This run uses the ASAP7 PDK with modified .lib files. The gates' delay, capacitance and power values were changed, so the results differ from those of the original ASAP7. The other PDK files (.lef, .gds, wire RC) are unchanged.

===== config.mk =====
export PLATFORM = asap7
export DESIGN_NAME = anubis_enc_round_ctrl
export DESIGN_NICKNAME = d
export VERILOG_FILES = /design/src/rtl/anubis_pkg.sv /design/src/rtl/anubis_gamma.sv /design/src/rtl/anubis_round_fn.sv /design/src/rtl/anubis_tau.sv /design/src/rtl/anubis_theta.sv /design/src/rtl/anubis_enc_round_ctrl.sv
export SDC_FILE = /design/constraint.sdc
export NUM_CORES = 2
export LEC_CHECK = 0
export BUFFER_PORTS_ARGS = -buffer_cell BUFx2_ASAP7_75t_R
export CORE_UTILIZATION = 63
export CORNER = WC
export CTS_CLUSTER_DIAMETER = 15
export DETAILED_ROUTE_END_ITERATION = 6
export MAX_ROUTING_LAYER = M5
export PLACE_DENSITY = 0.85
export SLEW_MARGIN = 5
export SYNTH_ARGS = -nofsm -noshare
export SYNTH_HDL_FRONTEND = slang
export SYNTH_SLANG_ARGS = --single-unit
export WC_NLDM_LIB_FILES = /design/modified/asap7sc7p5t_AO_RVT_SS_nldm_211120.lib /design/modified/asap7sc7p5t_INVBUF_RVT_SS_nldm_220122.lib /design/modified/asap7sc7p5t_OA_RVT_SS_nldm_211120.lib /design/modified/asap7sc7p5t_SIMPLE_RVT_SS_nldm_211120.lib /design/modified/asap7sc7p5t_SEQ_RVT_SS_nldm_220123.lib

===== constraint.sdc =====
# times in ps, capacitances in fF
create_clock -name clk -period 2360 [get_ports clk]
set_clock_uncertainty 5 [all_clocks]
set_input_delay 118 -clock clk [delete_from_list [all_inputs] [get_ports clk]]
set_output_delay 118 -clock clk [all_outputs]
set_load 1 [all_outputs]

===== src/rtl/anubis_pkg.sv =====
// Shared definitions for the Anubis-128 encryption slice.
//   ANUBIS_ROUNDS_128 : keyed rounds for a 128-bit key (8 + N, N = 4)
//   BLOCK_W           : cipher block width
//   fsm_t             : round controller states
//   block_t           : 128-bit state / key word, byte 0 at [127:120], row-major 4x4
//   gf_xtime          : multiply by x in GF(2^8) modulo x^8+x^4+x^3+x^2+1 (0x11D)
package anubis_pkg;

    localparam int ANUBIS_ROUNDS_128 = 12;
    localparam int BLOCK_W           = 128;

    typedef enum logic [1:0] {
        IDLE  = 2'd0,
        KEY0  = 2'd1,
        ROUND = 2'd2,
        DONE  = 2'd3
    } fsm_t;

    typedef logic [BLOCK_W-1:0] block_t;

    function automatic logic [7:0] gf_xtime(input logic [7:0] a);
        return {a[6:0], 1'b0} ^ (a[7] ? 8'h1d : 8'h00);
    endfunction

endpackage


===== src/rtl/anubis_gamma.sv =====
// Gamma layer: applies the Anubis 8-bit S-box to all 16 state bytes.
// The S-box is the mini-box composite: P|Q layer, bit mix, Q|P layer,
// bit mix, P|Q layer, where the bit mix swaps bits 1<->4 and 3<->6.
//   din  : state in
//   dout : substituted state
module anubis_gamma
    import anubis_pkg::*;
(
    input  block_t din,
    output block_t dout
);

    localparam logic [63:0] P_TBL = 64'h3fe0_54bc_da96_7821;
    localparam logic [63:0] Q_TBL = 64'h9e56_a23c_f04d_7b18;

    // Entry 0 sits in the top nibble, so the base index is 4*(15-x).
    function automatic logic [3:0] p_box(input logic [3:0] x);
        return P_TBL[{~x, 2'b00} +: 4];
    endfunction

    function automatic logic [3:0] q_box(input logic [3:0] x);
        return Q_TBL[{~x, 2'b00} +: 4];
    endfunction

    function automatic logic [7:0] bit_mix(input logic [7:0] c);
        return (c & 8'ha5) | ((c & 8'h0a) << 3) | ((c & 8'h50) >> 3);
    endfunction

    function automatic logic [7:0] sbox(input logic [7:0] x);
        logic [7:0] c;
        c = {p_box(x[7:4]), q_box(x[3:0])};
        c = bit_mix(c);
        c = {q_box(c[7:4]), p_box(c[3:0])};
        c = bit_mix(c);
        c = {p_box(c[7:4]), q_box(c[3:0])};
        return c;
    endfunction

    for (genvar i = 0; i < 16; i++) begin : g_byte
        assign dout[8*i +: 8] = sbox(din[8*i +: 8]);
    end

endmodule


===== src/rtl/anubis_round_fn.sv =====
// One Anubis round, purely combinational:
//   state_out = Sigma(Theta(Tau(Gamma(state_in))), rk), Theta skipped when last=1.
//   state_in  : current cipher state
//   rk        : round key for this round
//   last      : final round (no Theta)
//   state_out : next cipher state
module anubis_round_fn
    import anubis_pkg::*;
(
    input  block_t state_in,
    input  block_t rk,
    input  logic   last,
    output block_t state_out
);

    block_t g_st;
    block_t t_st;
    block_t th_st;

    anubis_gamma u_gamma (.din(state_in), .dout(g_st));
    anubis_tau   u_tau   (.din(g_st),     .dout(t_st));
    anubis_theta u_theta (.din(t_st),     .dout(th_st));

    assign state_out = (last ? t_st : th_st) ^ rk;

endmodule


===== src/rtl/anubis_tau.sv =====
// Tau layer: transposes the 4x4 byte matrix, out[r][c] = in[c][r].
//   din  : state in
//   dout : transposed state
module anubis_tau
    import anubis_pkg::*;
(
    input  block_t din,
    output block_t dout
);

    for (genvar r = 0; r < 4; r++) begin : g_row
        for (genvar c = 0; c < 4; c++) begin : g_col
            assign dout[8*(15-4*r-c) +: 8] = din[8*(15-4*c-r) +: 8];
        end
    end

endmodule


===== src/rtl/anubis_theta.sv =====
// Theta layer: each row vector is multiplied by the involutory
// Hadamard matrix H = had(01, 02, 04, 06) over GF(2^8),
// H[k][j] = h[k ^ j].
//   din  : state in
//   dout : diffused state
module anubis_theta
    import anubis_pkg::*;
(
    input  block_t din,
    output block_t dout
);

    function automatic logic [31:0] theta_row(input logic [31:0] w);
        logic [7:0] a  [4];
        logic [7:0] m2 [4];
        logic [7:0] m4 [4];
        logic [7:0] m6 [4];
        for (int k = 0; k < 4; k++) begin
            a[k]  = w[8*(3-k) +: 8];
            m2[k] = gf_xtime(a[k]);
            m4[k] = gf_xtime(m2[k]);
            m6[k] = m4[k] ^ m2[k];
        end
        return {a[0]  ^ m2[1] ^ m4[2] ^ m6[3],
                m2[0] ^ a[1]  ^ m6[2] ^ m4[3],
                m4[0] ^ m6[1] ^ a[2]  ^ m2[3],
                m6[0] ^ m4[1] ^ m2[2] ^ a[3]};
    endfunction

    for (genvar r = 0; r < 4; r++) begin : g_row
        assign dout[32*(3-r) +: 32] = theta_row(din[32*(3-r) +: 32]);
    end

endmodule


===== src/rtl/anubis_enc_round_ctrl.sv =====
// Iterative Anubis-128 encryption controller: one round per cycle,
// round keys fetched from the key schedule over rk_req/rk_valid.
//   clk, reset_n        : clock, asynchronous active-low reset
//   in_valid/in_ready   : plaintext handshake (ready only in IDLE)
//   in_data             : plaintext block
//   rk_req/rk_idx       : round key request and index 0..ROUNDS
//   rk_valid/rk_data    : round key delivery
//   out_valid/out_ready : ciphertext handshake
//   out_data            : ciphertext (the state register)
//   busy                : any state but IDLE
module anubis_enc_round_ctrl
    import anubis_pkg::*;
#(
    parameter int ROUNDS   = ANUBIS_ROUNDS_128,
    parameter int RK_IDX_W = 4
) (
    input  logic                clk,
    input  logic                reset_n,
    input  logic                in_valid,
    output logic                in_ready,
    input  logic [BLOCK_W-1:0]  in_data,
    output logic                rk_req,
    output logic [RK_IDX_W-1:0] rk_idx,
    input  logic                rk_valid,
    input  logic [BLOCK_W-1:0]  rk_data,
    output logic                out_valid,
    input  logic                out_ready,
    output logic [BLOCK_W-1:0]  out_data,
    output logic                busy
);

    localparam logic [RK_IDX_W-1:0] LAST_IDX = RK_IDX_W'(ROUNDS);

    fsm_t                fsm_p0;
    fsm_t                fsm_nxt;
    block_t              blk_p0;
    block_t              rf_out;
    logic [RK_IDX_W-1:0] cnt_p0;
    logic                last_rnd;

    // The counter stops at ROUNDS, so it never wraps.
    assign last_rnd = (cnt_p0 == LAST_IDX);

    anubis_round_fn u_round (
        .state_in  (blk_p0),
        .rk        (rk_data),
        .last      (last_rnd),
        .state_out (rf_out)
    );

    always_ff @(posedge clk or negedge reset_n) begin
        if (!reset_n) fsm_p0 <= IDLE;
        else          fsm_p0 <= fsm_nxt;
    end

    always_comb begin
        fsm_nxt = fsm_p0;
        case (fsm_p0)
            IDLE:    if (in_valid)             fsm_nxt = KEY0;
            KEY0:    if (rk_valid)             fsm_nxt = ROUND;
            ROUND:   if (rk_valid && last_rnd) fsm_nxt = DONE;
            DONE:    if (out_ready)            fsm_nxt = IDLE;
            default:                           fsm_nxt = IDLE;
        endcase
    end

    // Pure decodes of registered state: stable while waiting on rk_valid/out_ready.
    always_comb begin
        in_ready  = 1'b0;
        rk_req    = 1'b0;
        rk_idx    = '0;
        out_valid = 1'b0;
        busy      = 1'b1;
        case (fsm_p0)
            IDLE: begin
                in_ready = 1'b1;
                busy     = 1'b0;
            end
            KEY0:  rk_req = 1'b1;
            ROUND: begin
                rk_req = 1'b1;
                rk_idx = cnt_p0;
            end
            DONE:    out_valid = 1'b1;
            default: ;
        endcase
    end

    // State register / round counter: load, whitening with K0, then one round per key.
    always_ff @(posedge clk or negedge reset_n) begin
        if (!reset_n) begin
            blk_p0 <= '0;
            cnt_p0 <= '0;
        end else begin
            case (fsm_p0)
                IDLE: if (in_valid) begin
                    blk_p0 <= in_data;
                    cnt_p0 <= '0;
                end
                KEY0: if (rk_valid) begin
                    blk_p0 <= blk_p0 ^ rk_data;
                    cnt_p0 <= RK_IDX_W'(1);
                end
                ROUND: if (rk_valid) begin
                    blk_p0 <= rf_out;
                    if (!last_rnd) cnt_p0 <= cnt_p0 + RK_IDX_W'(1);
                end
                default: ;
            endcase
        end
    end

    assign out_data = blk_p0;

endmodule

===== asap7_excerpts/config.mk =====
# From asap7/config.mk (excerpt)
# The design's config.mk overrides what is set with ?=.
export DONT_USE_CELLS          = *x1p*_ASAP7* *xp*_ASAP7*
export DONT_USE_CELLS          += SDF* ICG*
export PLACE_DENSITY ?= 0.60
export MIN_ROUTING_LAYER       ?= M2
export MIN_CLK_ROUTING_LAYER   ?= M4
export MAX_ROUTING_LAYER       ?= M7

===== asap7_excerpts/tech.lef =====
# From asap7/lef/asap7_tech_1x_201209.lef (excerpt)
LAYER M1
  TYPE ROUTING ;
  DIRECTION VERTICAL ;
  PITCH 0.036 ;
  WIDTH 0.018 ;
END M1
LAYER M2
  TYPE ROUTING ;
  DIRECTION HORIZONTAL ;
  WIDTH 0.018 ;
  PITCH 0.045 0.036 ;
END M2
LAYER M3
  TYPE ROUTING ;
  DIRECTION VERTICAL ;
  PITCH 0.036 ;
  WIDTH 0.018 ;
END M3
LAYER M4
  TYPE ROUTING ;
  DIRECTION HORIZONTAL ;
  PITCH 0.048 ;
  WIDTH 0.024 ;
END M4
LAYER M5
  TYPE ROUTING ;
  DIRECTION VERTICAL ;
  PITCH 0.048 ;
  WIDTH 0.024 ;
END M5
LAYER M6
  TYPE ROUTING ;
  DIRECTION HORIZONTAL ;
  PITCH 0.064 ;
  WIDTH 0.032 ;
END M6
LAYER M7
  TYPE ROUTING ;
  DIRECTION VERTICAL ;
  PITCH 0.064 ;
  WIDTH 0.032 ;
  TYPE ROUTING ;
  DIRECTION VERTICAL ;
END M7
# From asap7/lef/asap7sc7p5t_28_R_1x_220121a.lef (excerpt)
SITE asap7sc7p5t
  CLASS CORE ;
  SIZE 0.054 BY 0.270 ;
END asap7sc7p5t

===== asap7_excerpts/setRC.tcl =====
# From asap7/setRC.tcl (excerpt)
# Resistance in kohm and capacitance in fF, per um of wire. Final timing uses extracted values instead.
set_layer_rc -layer M2 -resistance 4.62311E-02 -capacitance 1.84542E-01
set_layer_rc -layer M3 -resistance 3.63251E-02 -capacitance 1.53955E-01
set_layer_rc -layer M4 -resistance 2.03083E-02 -capacitance 1.89434E-01
set_layer_rc -layer M5 -resistance 1.93005E-02 -capacitance 1.71593E-01
set_layer_rc -layer M6 -resistance 1.18619E-02 -capacitance 1.76146E-01
set_layer_rc -layer M7 -resistance 1.25311E-02 -capacitance 1.47030E-01
set_wire_rc -signal -resistance 3.23151E-02 -capacitance 1.73323E-01
set_wire_rc -clock -resistance 5.13971E-02 -capacitance 1.44549E-01

===== asap7_excerpts/modified/cells.lib =====
/* modified .lib: these are not the original PDK's values */
/* An excerpt, not the whole library; the values are the modified ones that the flow read. Cells:
   for some kinds of gate, the type with the most total area after synthesis. It also covers part of
   the worst setup path after layout. Delay tables are given for some arcs of that path, cut to the
   rows and columns near its slews and loads. Of an arc's conditions, only those that set its delay
   on the path are kept. The other tables are samples, cut to their first index points. Units and
   nominal conditions, the same in each file, are given once. Other cells, attributes and tables are
   omitted. */
/* /design/modified/asap7sc7p5t_AO_RVT_SS_nldm_211120.lib (modified) */
library (asap7sc7p5t_AO_RVT_SS_nldm_211120) {
  delay_model : table_lookup;
  capacitive_load_unit (1,ff);
  leakage_power_unit : "1pW";
  time_unit : "1ps";
  voltage_unit : "1V";
  nom_voltage : 0.63;
  lu_table_template (delay_template_7x7_x1) {
    variable_1 : input_net_transition;
    variable_2 : total_output_net_capacitance;
  }
  power_lut_template (power_template_7x7_x1) {
    variable_1 : input_transition_time;
    variable_2 : total_output_net_capacitance;
  }
  cell (AO21x1_ASAP7_75t_R) {
    area : 0.08748;
    leakage_power () {
      value : 3861.28;
    }
    pin (Y) {
      direction : output;
      function : "(A1 * A2) + (B)";
      internal_power () {
        related_pin : "B";
        when : "(!A1 * !A2)";
        rise_power (power_template_7x7_x1) {
          index_1 ("5, 10");
          index_2 ("0.72, 1.44, 2.88");
          values ( \
            "0.0850444, 0.0878343, 0.0899664", \
            "0.082581, 0.0854788, 0.0878123" \
          );
        }
      }
    }
    pin (A1) {
      direction : input;
      capacitance : 0.627697;
      rise_capacitance : 0.627697;
      fall_capacitance : 0.618613;
    }
    pin (A2) {
      direction : input;
      capacitance : 0.644467;
      rise_capacitance : 0.644177;
      fall_capacitance : 0.644467;
    }
    pin (B) {
      direction : input;
      capacitance : 0.645552;
      rise_capacitance : 0.640916;
      fall_capacitance : 0.645552;
    }
  }
  cell (AOI21x1_ASAP7_75t_R) {
    area : 0.11664;
    pin (Y) {
      direction : output;
      function : "(!A1 * !B) + (!A2 * !B)";
      timing () {
        related_pin : "A1";
        timing_sense : negative_unate;
        timing_type : combinational;
        cell_fall (delay_template_7x7_x1) {
          index_1 ("20, 40, 80");
          index_2 ("0.72, 1.44, 2.88");
          values ( \
            "23.4872, 28.3541, 37.5151", \
            "30.8825, 37.268, 47.9261", \
            "40.7111, 49.5515, 63.9329" \
          );
        }
      }
    }
    pin (A1) {
      direction : input;
      capacitance : 1.25593;
      rise_capacitance : 1.24539;
      fall_capacitance : 1.25593;
    }
    pin (A2) {
      direction : input;
      capacitance : 1.08013;
      rise_capacitance : 1.08013;
      fall_capacitance : 1.07739;
    }
    pin (B) {
      direction : input;
      capacitance : 1.30095;
      rise_capacitance : 1.30095;
      fall_capacitance : 1.29837;
    }
  }
}
/* /design/modified/asap7sc7p5t_INVBUF_RVT_SS_nldm_220122.lib (modified) */
library (asap7sc7p5t_INVBUF_RVT_SS_nldm_211120) {
  lu_table_template (delay_template_7x7_x1) {
    variable_1 : input_net_transition;
    variable_2 : total_output_net_capacitance;
  }
  cell (BUFx2_ASAP7_75t_R) {
    area : 0.0729;
    leakage_power () {
      value : 2281.94;
    }
    pin (Y) {
      direction : output;
      function : "A";
      timing () {
        related_pin : "A";
        timing_sense : positive_unate;
        timing_type : combinational;
        cell_rise (delay_template_7x7_x1) {
          index_1 ("10, 20, 40, 80, 160");
          index_2 ("1.44, 2.88, 5.76, 11.52");
          values ( \
            "48.1367, 57.8748, 75.3718, 109.709", \
            "54.7115, 64.3618, 82.057, 116.26", \
            "67.1647, 76.8525, 94.5642, 128.613", \
            "85.8151, 95.7758, 113.719, 148.009", \
            "111.503, 122.073, 140.154, 174.65" \
          );
        }
      }
    }
    pin (A) {
      direction : input;
      capacitance : 0.633125;
      rise_capacitance : 0.633125;
      fall_capacitance : 0.632969;
    }
  }
  cell (INVx1_ASAP7_75t_R) {
    area : 0.04374;
    leakage_power () {
      value : 1534.53;
    }
    pin (Y) {
      direction : output;
      function : "!A";
      timing () {
        related_pin : "A";
        timing_sense : negative_unate;
        timing_type : combinational;
        cell_rise (delay_template_7x7_x1) {
          index_1 ("5, 10, 20");
          index_2 ("0.72, 1.44");
          values ( \
            "18.6797, 27.4918", \
            "22.0063, 30.8792", \
            "28.5948, 37.6541" \
          );
        }
      }
    }
    pin (A) {
      direction : input;
      capacitance : 0.706095;
      rise_capacitance : 0.706095;
      fall_capacitance : 0.705297;
    }
  }
}
/* /design/modified/asap7sc7p5t_OA_RVT_SS_nldm_211120.lib (modified) */
library (asap7sc7p5t_OA_RVT_SS_nldm_211120) {
  lu_table_template (delay_template_7x7_x1) {
    variable_1 : input_net_transition;
    variable_2 : total_output_net_capacitance;
  }
  cell (OA21x2_ASAP7_75t_R) {
    area : 0.10206;
    leakage_power () {
      value : 2994.82;
    }
    pin (Y) {
      direction : output;
      function : "(A1 * B) + (A2 * B)";
      timing () {
        related_pin : "B";
        timing_sense : positive_unate;
        timing_type : combinational;
        when : "(A1 * !A2)";
        cell_rise (delay_template_7x7_x1) {
          index_1 ("20, 40");
          index_2 ("1.44, 2.88");
          values ( \
            "49.6856, 57.8548", \
            "56.6644, 64.8288" \
          );
        }
      }
    }
    pin (A1) {
      direction : input;
      capacitance : 0.641256;
      rise_capacitance : 0.635414;
      fall_capacitance : 0.641256;
    }
    pin (A2) {
      direction : input;
      capacitance : 0.678655;
      rise_capacitance : 0.678655;
      fall_capacitance : 0.677681;
    }
    pin (B) {
      direction : input;
      capacitance : 0.66451;
      rise_capacitance : 0.66451;
      fall_capacitance : 0.656934;
    }
  }
}
/* /design/modified/asap7sc7p5t_SIMPLE_RVT_SS_nldm_211120.lib (modified) */
library (asap7sc7p5t_SIMPLE_RVT_SS_nldm_211120) {
  lu_table_template (delay_template_7x7_x1) {
    variable_1 : input_net_transition;
    variable_2 : total_output_net_capacitance;
  }
  power_lut_template (power_template_7x7_x1) {
    variable_1 : input_transition_time;
    variable_2 : total_output_net_capacitance;
  }
  cell (AND2x2_ASAP7_75t_R) {
    area : 0.08748;
    leakage_power () {
      value : 4404;
    }
    pin (Y) {
      direction : output;
      function : "(A * B)";
      timing () {
        related_pin : "A";
        timing_sense : positive_unate;
        timing_type : combinational;
        cell_rise (delay_template_7x7_x1) {
          index_1 ("5, 10, 20");
          index_2 ("1.44, 2.88, 5.76");
          values ( \
            "36.5478, 43.876, 56.7832", \
            "38.3895, 45.7141, 58.6304", \
            "41.7729, 49.0747, 61.987" \
          );
        }
      }
    }
    pin (A) {
      direction : input;
      capacitance : 0.55042;
      rise_capacitance : 0.55042;
      fall_capacitance : 0.537699;
    }
    pin (B) {
      direction : input;
      capacitance : 0.603177;
      rise_capacitance : 0.602562;
      fall_capacitance : 0.603177;
    }
  }
  cell (MAJx2_ASAP7_75t_R) {
    area : 0.13122;
    leakage_power () {
      value : 3524.75;
    }
    pin (Y) {
      direction : output;
      function : "(A * B) + (A * C) + (B * C)";
      timing () {
        related_pin : "A";
        timing_sense : positive_unate;
        timing_type : combinational;
        cell_rise (delay_template_7x7_x1) {
          index_1 ("5, 10");
          index_2 ("1.44, 2.88, 5.76");
          values ( \
            "56.1267, 66.5511, 84.6032", \
            "58.8267, 69.222, 87.296" \
          );
        }
      }
    }
    pin (A) {
      direction : input;
      capacitance : 0.767114;
      rise_capacitance : 0.76672;
      fall_capacitance : 0.767114;
    }
    pin (B) {
      direction : input;
      capacitance : 1.4438;
      rise_capacitance : 1.43221;
      fall_capacitance : 1.4438;
    }
    pin (C) {
      direction : input;
      capacitance : 1.21802;
      rise_capacitance : 1.21802;
      fall_capacitance : 1.21566;
    }
  }
  cell (NAND2x1_ASAP7_75t_R) {
    area : 0.08748;
    leakage_power () {
      value : 1183.08;
    }
    pin (Y) {
      direction : output;
      function : "(!A) + (!B)";
      timing () {
        related_pin : "A";
        timing_sense : negative_unate;
        timing_type : combinational;
        cell_rise (delay_template_7x7_x1) {
          index_1 ("5, 10, 20");
          index_2 ("0.72, 1.44");
          values ( \
            "21.7385, 28.6315", \
            "24.1263, 31.0785", \
            "29.264, 36.174" \
          );
        }
      }
    }
    pin (A) {
      direction : input;
      capacitance : 1.01739;
      rise_capacitance : 1.01739;
      fall_capacitance : 0.981662;
    }
    pin (B) {
      direction : input;
      capacitance : 1.01689;
      rise_capacitance : 1.01679;
      fall_capacitance : 1.01689;
    }
  }
  cell (NOR2x1_ASAP7_75t_R) {
    area : 0.08748;
    leakage_power () {
      value : 3286.65;
    }
    pin (Y) {
      direction : output;
      function : "(!A * !B)";
    }
    pin (A) {
      direction : input;
      capacitance : 1.23167;
      rise_capacitance : 1.19615;
      fall_capacitance : 1.23167;
    }
    pin (B) {
      direction : input;
      capacitance : 1.25191;
      rise_capacitance : 1.25191;
      fall_capacitance : 1.24965;
    }
  }
  cell (NOR3x1_ASAP7_75t_R) {
    area : 0.16038;
    pin (Y) {
      direction : output;
      function : "(!A * !B * !C)";
      timing () {
        related_pin : "C";
        timing_sense : negative_unate;
        timing_type : combinational;
        cell_fall (delay_template_7x7_x1) {
          index_1 ("40, 80");
          index_2 ("2.88, 5.76, 11.52");
          values ( \
            "74.448, 100.441, 153.302", \
            "101.46, 129.895, 181.838" \
          );
        }
      }
    }
    pin (A) {
      direction : input;
      capacitance : 1.62001;
      rise_capacitance : 1.62001;
      fall_capacitance : 1.61385;
    }
    pin (B) {
      direction : input;
      capacitance : 1.57036;
      rise_capacitance : 1.52328;
      fall_capacitance : 1.57036;
    }
    pin (C) {
      direction : input;
      capacitance : 1.51126;
      rise_capacitance : 1.45495;
      fall_capacitance : 1.51126;
    }
  }
  cell (OR3x1_ASAP7_75t_R) {
    area : 0.08748;
    leakage_power () {
      value : 1550.24;
    }
    pin (Y) {
      direction : output;
      function : "(A) + (B) + (C)";
      timing () {
        related_pin : "C";
        timing_sense : positive_unate;
        timing_type : combinational;
        cell_fall (delay_template_7x7_x1) {
          index_1 ("10, 20, 40");
          index_2 ("1.44, 2.88, 5.76, 11.52");
          values ( \
            "92.1535, 108.893, 137.547, 190.487", \
            "95.85, 112.553, 141.192, 194.165", \
            "102.63, 119.276, 147.986, 200.906" \
          );
        }
      }
    }
    pin (A) {
      direction : input;
      capacitance : 0.746883;
      rise_capacitance : 0.746883;
      fall_capacitance : 0.745877;
    }
    pin (B) {
      direction : input;
      capacitance : 0.694828;
      rise_capacitance : 0.68586;
      fall_capacitance : 0.694828;
    }
    pin (C) {
      direction : input;
      capacitance : 0.695537;
      rise_capacitance : 0.683386;
      fall_capacitance : 0.695537;
    }
  }
  cell (TIEHIx1_ASAP7_75t_R) {
    area : 0.04374;
    leakage_power () {
      value : 1.42194;
    }
    pin (H) {
      direction : output;
      function : "1";
    }
  }
  cell (XNOR2x2_ASAP7_75t_R) {
    area : 0.16038;
    leakage_power () {
      value : 6592.72;
    }
    pin (Y) {
      direction : output;
      function : "(A * B) + (!A * !B)";
      timing () {
        related_pin : "A";
        timing_sense : positive_unate;
        timing_type : combinational;
        when : "B";
        cell_fall (delay_template_7x7_x1) {
          index_1 ("80, 160");
          index_2 ("1.44, 2.88");
          values ( \
            "90.7589, 99.7338", \
            "109.918, 119.52" \
          );
        }
      }
      internal_power () {
        related_pin : "B";
        when : "!A";
        rise_power (power_template_7x7_x1) {
          index_1 ("5, 10, 20");
          index_2 ("1.44, 2.88, 5.76");
          values ( \
            "0.413701, 0.419603, 0.425317", \
            "0.409915, 0.415693, 0.421429", \
            "0.406181, 0.411993, 0.417757" \
          );
        }
      }
    }
    pin (A) {
      direction : input;
      capacitance : 0.956322;
      rise_capacitance : 0.95546;
      fall_capacitance : 0.956322;
    }
    pin (B) {
      direction : input;
      capacitance : 0.910318;
      rise_capacitance : 0.910318;
      fall_capacitance : 0.820067;
    }
  }
}
/* /design/modified/asap7sc7p5t_SEQ_RVT_SS_nldm_220123.lib (modified) */
library (asap7sc7p5t_SEQ_RVT_SS_nldm_220123) {
  lu_table_template (delay_template_7x7) {
    variable_1 : input_net_transition;
    variable_2 : total_output_net_capacitance;
  }
  power_lut_template (passive_power_template_7x1) {
    variable_1 : input_transition_time;
  }
  cell (DFFASRHQNx1_ASAP7_75t_R) {
    area : 0.37908;
    leakage_power () {
      value : 9570.49;
    }
    pin (QN) {
      direction : output;
      function : "IQN";
      timing () {
        related_pin : "CLK";
        timing_sense : non_unate;
        timing_type : rising_edge;
        cell_fall (delay_template_7x7) {
          index_1 ("20, 40, 80");
          index_2 ("2.88, 5.76");
          values ( \
            "135.697, 161.173", \
            "144.27, 169.729", \
            "157.976, 183.46" \
          );
        }
      }
    }
    pin (CLK) {
      direction : input;
      capacitance : 0.438322;
      rise_capacitance : 0.438322;
      fall_capacitance : 0.43773;
      internal_power () {
        when : "(!D * !RESETN * !SETN * !QN)";
        rise_power (passive_power_template_7x1) {
          index_1 ("5, 10, 20");
          values ( \
            "0.14222, 0.141166, 0.139498" \
          );
        }
      }
    }
    pin (D) {
      direction : input;
      capacitance : 0.533089;
      rise_capacitance : 0.533089;
      fall_capacitance : 0.52691;
    }
    pin (RESETN) {
      direction : input;
      capacitance : 0.711065;
      rise_capacitance : 0.711065;
      fall_capacitance : 0.708077;
    }
    pin (SETN) {
      direction : input;
      capacitance : 1.03667;
      rise_capacitance : 1.03667;
      fall_capacitance : 1.03616;
    }
    ff (IQN,IQNN) {
      clear : "!SETN";
      clocked_on : "CLK";
      next_state : "!D";
      preset : "!RESETN";
    }
  }
}

(results with the modified .lib)
## Use of the excerpt's cells after synthesis

Cells by type:

| cell | count | area of all instances (um2) |
|---|---|---|
| XNOR2x2 | 461 | 73.935 |
| DFFASRHQNx1 | 134 | 50.797 |
| AO21x1 | 540 | 47.239 |
| AND2x2 | 485 | 42.428 |
| OA21x2 | 394 | 40.212 |
| BUFx2 | 433 | 31.566 |
| NAND2x1 | 358 | 31.318 |
| OR3x1 | 300 | 26.244 |
| NOR2x1 | 203 | 17.758 |
| AOI21x1 | 149 | 17.379 |
| INVx1 | 187 | 8.179 |
| NOR3x1 | 48 | 7.698 |
| MAJx2 | 17 | 2.231 |
| TIEHIx1 | 1 | 0.044 |
| types not in the excerpt (50) | 2,188 | 282.721 |
| all cells | 5,898 | 679.749 |

## Worst setup path after layout, arc by arc

With extracted wires. A load is pins plus wire; the timer also models wire resistance, so a delay can differ from the table's value at that load.

- Path type: register -> register
- Launch clock arrival: 268.7 ps

Arc by arc:

| cell | pins | edge in and out | wire delay to the input (ps) | input slew (ps) | fanout | load capacitance (fF) | cell delay (ps) |
|---|---|---|---|---|---|---|---|
| DFFASRHQNx1 | CLK->QN | rise->fall | 0.0 | 43.4 | 3 | 5.43 | 167.5 |
| BUFx3 | A->Y | fall->fall | 0.2 | 107.3 | 5 | 5.10 | 111.3 |
| BUFx3 | A->Y | fall->fall | 0.3 | 51.9 | 6 | 7.02 | 94.1 |
| XOR2x2 | A->Y | fall->rise | 0.6 | 59.1 | 2 | 2.34 | 104.6 |
| NOR3x1 | C->Y | rise->fall | 0.1 | 48.8 | 4 | 3.51 | 86.0 |
| OR3x2 | C->Y | fall->fall | 0.3 | 147.8 | 5 | 4.97 | 166.8 |
| OA211x2 | C->Y | fall->fall | 0.5 | 84.3 | 1 | 0.71 | 114.2 |
| OR5x1 | B->Y | fall->fall | 0.1 | 29.7 | 1 | 1.23 | 134.9 |
| AOI211x1 | C->Y | fall->rise | 0.1 | 58.6 | 3 | 3.23 | 83.7 |
| BUFx2 | A->Y | rise->rise | 0.5 | 144.6 | 4 | 3.22 | 118.9 |
| BUFx2 | A->Y | rise->rise | 0.4 | 60.3 | 3 | 2.72 | 85.3 |
| BUFx2 | A->Y | rise->rise | 0.2 | 49.3 | 2 | 2.42 | 78.0 |
| NOR2x1 | A->Y | rise->fall | 0.3 | 44.7 | 1 | 0.88 | 47.9 |
| OA21x2 | A2->Y | fall->fall | 0.1 | 46.7 | 1 | 0.93 | 65.3 |
| OR3x1 | C->Y | fall->fall | 0.1 | 21.9 | 4 | 3.99 | 123.7 |
| XNOR2x2 | A->Y | fall->fall | 1.0 | 98.9 | 2 | 2.10 | 99.4 |
| XOR2x2 | A->Y | fall->rise | 0.1 | 42.6 | 5 | 4.81 | 113.0 |
| OR2x2 | A->Y | rise->rise | 0.5 | 71.8 | 1 | 1.37 | 88.7 |
| AOI21x1 | A1->Y | rise->fall | 0.1 | 34.4 | 1 | 0.83 | 29.7 |
| OR3x1 | B->Y | fall->fall | 0.1 | 37.6 | 1 | 2.64 | 115.3 |
| XNOR2x2 | B->Y | fall->rise | 0.7 | 71.4 | 1 | 0.89 | 88.7 |
| AO21x1 | A2->Y | rise->rise | 0.1 | 27.8 | 1 | 0.77 | 46.7 |
| BUFx2 | A->Y | rise->rise | 0.1 | 32.9 | 1 | 0.73 | 57.9 |
| OA21x2 | B->Y | rise->rise | 0.1 | 22.3 | 1 | 0.61 | 45.8 |

- Arrival time: 2,542.7 ps
- Required time: 2,584.1 ps
- Slack: 41.4 ps

(results with the modified .lib)
==> flow_summary.json <==
{
  "globalRouteOverflowTotal": 0,
  "rsz0062_at_grt": "no",
  "grt_max_degree": 76,
  "synth_cells": 5898,
  "drc": 0,
  "status": "finished clean",
  "setup_tns_ps": 0,
  "hold_start": "rk_data[64]",
  "layout.nets": 6617,
  "finalWeightedCongestion": 0.7586,
  "dpl.hpwl_um": 15530,
  "crit_buf_inv": 6,
  "synth_flop_cell": "DFFASRHQNx1",
  "clkTransAtPathRegs_ps": 46,
  "r2r-end": "out_data[44]",
  "seq_area_um2": 50.80,
  "hold_end": "out_data[64]",
  "max_freq_mhz": 431.3,
  "multiInputGateArea_um2": 574.9,
  "area.growth.synth_to_final_pct": 6.300,
  "avgSynthCellArea_um2": 0.1153,
  "coreArea_um2": 1071,
  "reg2regPathDepth": 23,
  "htree_levels": 4,
  "yosysTopAreaCell": "XNOR2x2",
  "insertion_delay_ps": 272,
  "nFillCells": 5362,
  "antenna_cells": 0,
  "crit_path_start_kind": "register",
  "yosysWarnings": 1,
  "slowest_delay_ps": 168,
  "dr.first_iter.drc_count": 2480,
  "dieArea_um2": 1214,
  "worst_ep_arrival_time_ps": 2543,
  "slew_viol_final": 0,
  "m2_length_um": 6146,
  "layout_common_cells": "BUFx2 (777), AO21x1 (539), AND2x2 (485)",
  "cts.sink_count": 134,
  "setup.worst_path.start": "out_data[12]",
  "wl_m4_um": 3480,
  "ant_nets": 0,
  "hold_class": "in -> reg",
  "cpMostUsedCell": "BUFx2",
  "yosysSeqAreaShare_pct": 7.473,
  "period_share_pct": 98.25,
  "synth_cell_types": 64,
  "worst_pin_slew_ps": 306.4,
  "viasPerCell": 9.595,
  "finalWirelength_um": 20510,
  "final_common_cell": "BUFx2",
  "min_path_cells": 4,
  "synthTopCellsByArea": "XNOR2x2 (11%), DFFASRHQNx1 (7.5%), AO21x1 (6.9%), AND2x2 (6.2%), OA21x2 (5.9%)",
  "setup_violations": 0,
  "grt_usage_pct": 25.02,
  "drive_above_1_share_pct": 47.26,
  "die_w_um": 34.85,
  "crit_type": "reg -> reg",
  "clock_path_buffers": 2,
  "cts_buffers": 17,
  "cts_tree": "built",
  "drv_cap": 0,
  "slowest_stage": "DFFASRHQNx1",
  "cp_max_fo": 6,
  "cp.depth": 23,
  "floorplan.initialDensity_pct": 63.48,
  "grt_pass1_vias": 53670,
  "netlist_area_um2": 679.7,
  "async_flop_share_pct": 100.0,
  "cts_setup_buffers": 0,
  "required_ps": 2584,
  "yosysTopAreaCellShare_pct": 10.88,
  "num_io_pins": 397,
  "grt_pass1_wl_um": 30300,
  "die_h_um": 34.85,
  "path_cells": "BUFx3 > BUFx3 > XOR2x2 > NOR3x1 > OR3x2 > OA211x2 > OR5x1 > AOI211x1 > BUFx2 > BUFx2 > BUFx2 > NOR2x1 > OA21x2 > OR3x1 > XNOR2x2 > XOR2x2 > OR2x2 > AOI21x1 > OR3x1 > XNOR2x2 > AO21x1 > BUFx2 > OA21x2",
  "row_count": 121,
  "routed-wl-m3_um": 9991,
  "fin_crit_ps": 2319,
  "wl_per_cell_um": 3.073,
  "max_slew_margin_pct": 4.243,
  "vias": 64020,
  "io_buffers": 396,
  "r2r_slack_ps": 41,
  "ys_ff_latch": 134,
  "r2r_start": "out_data[12]",
  "finalHoldViolCount": 0,
  "cts_root_buf": "BUFx8",
  "critical_path.top_delay_family": "simple AND/OR/NAND/NOR gates",
  "end_kind": "register",
  "firstDrtPassIters": 7
}
[worst min-delay path: stages]
cell,delay (ps)
BUFx2,45
XNOR2x2,65
OA21x2,54
AO21x1,41
[sequential cells by signal, summed over array words and instances (netlist names)]
signal	flops
out_data	128
fsm_p0	2
cnt_p0	4
[worst max-delay path by stage]
stage	endpoint	slack, ps
after floorplan	out_data[68]	449
after global placement	out_data[68]	239
after detailed placement	out_data[68]	222
after CTS	out_data[67]	157
after global routing	out_data[44]	7
final	out_data[44]	41
[per-stage QoR]
| step | setup WS, ps | hold WS [ps] | util (%) | area (µm²) | instances |
|---|---|---|---|---|---|
| detailed placement | 221.6 | 132.6 | 65.09 | 697.0 | 6381 |
| global route | 6.599 | 0.01341 | 67.48 | 722.6 | 6672 |
| CTS | 156.8 | 0.1472 | 67.42 | 722.0 | 6665 |
| finish | 41.36 | 11.84 | 67.48 | 722.6 | 6672 |
| global placement | 238.9 | 132.3 | 65.09 | 697.0 | 6381 |
| floorplan | 448.8 | 77.97 | - | 685.6 | 6031 |
[layer usage]
metal  track usage (%)  part of all wire [%]  up-vias
M1                   -                     -    22700
M2               44.20                    30    33910
M3               39.29                    49     6721
M4               4.901                    17      691
M5               5.013                   4.3        0
M6                   -                     0        0
M7                   -                     0        -
[area by class of cell]
| cell class | count | area share [%] |
|---|---|---|
| Clock buffer | 18 | 0.7587 |
| Clock inverter | 14 | 0.1493 |
| Inverter | 221 | 1.659 |
| Multi-Input combinational cell | 5008 | 79.57 |
| Sequential cell | 134 | 7.030 |
| Tap cell | 303 | 1.223 |
| Tie cell | 134 | 0.8112 |
| Timing Repair Buffer | 840 | 8.804 |
[timing repair]
item / in CTS / in global routing
setup endpoints to repair: 0 / 1
hold endpoints to repair: 180 / 0
hold buffers: 252 / 0
[cell usage after synthesis (13+ instances only)]
cell type	n
AND2x2	485
AND3x1	369
AND4x1	122
AND5x1	20
AO211x2	20
AO21x1	540
AO221x1	176
AO22x1	85
AO31x2	40
AO32x1	67
AOI211x1	72
AOI21x1	149
AOI221x1	61
AOI22x1	40
BUFx2	433
BUFx3	54
BUFx6f	17
BUFx8	14
DFFASRHQNx1	134
INVx1	187
INVx2	22
MAJx2	17
NAND2x1	358
NAND3x1	42
NOR2x1	203
NOR3x1	48
OA211x2	217
OA21x2	394
OA221x2	17
OA222x2	13
OA22x2	17
OA31x2	67
OAI21x1	144
OAI22x1	25
OR2x2	72
OR3x1	300
OR4x1	120
OR5x1	32
XNOR2x2	461
XOR2x2	152
[logic make-up after synthesis]
| logic type | Yosys count | synth area share, % |
|---|---|---|
| buf+inv | 755 | 7.947 |
| compound gates | 2178 | 39.55 |
| xor+xnor | 618 | 14.59 |
| other cells | 1 | 0.006435 |
| fa+ha+maj | 17 | 0.3282 |
| flops | 134 | 7.473 |
| simple gates | 2195 | 30.11 |
Power is left out: the tool's default activity adds up to more than one toggle a clock period on the data nets, which glitch-free logic cannot reach.
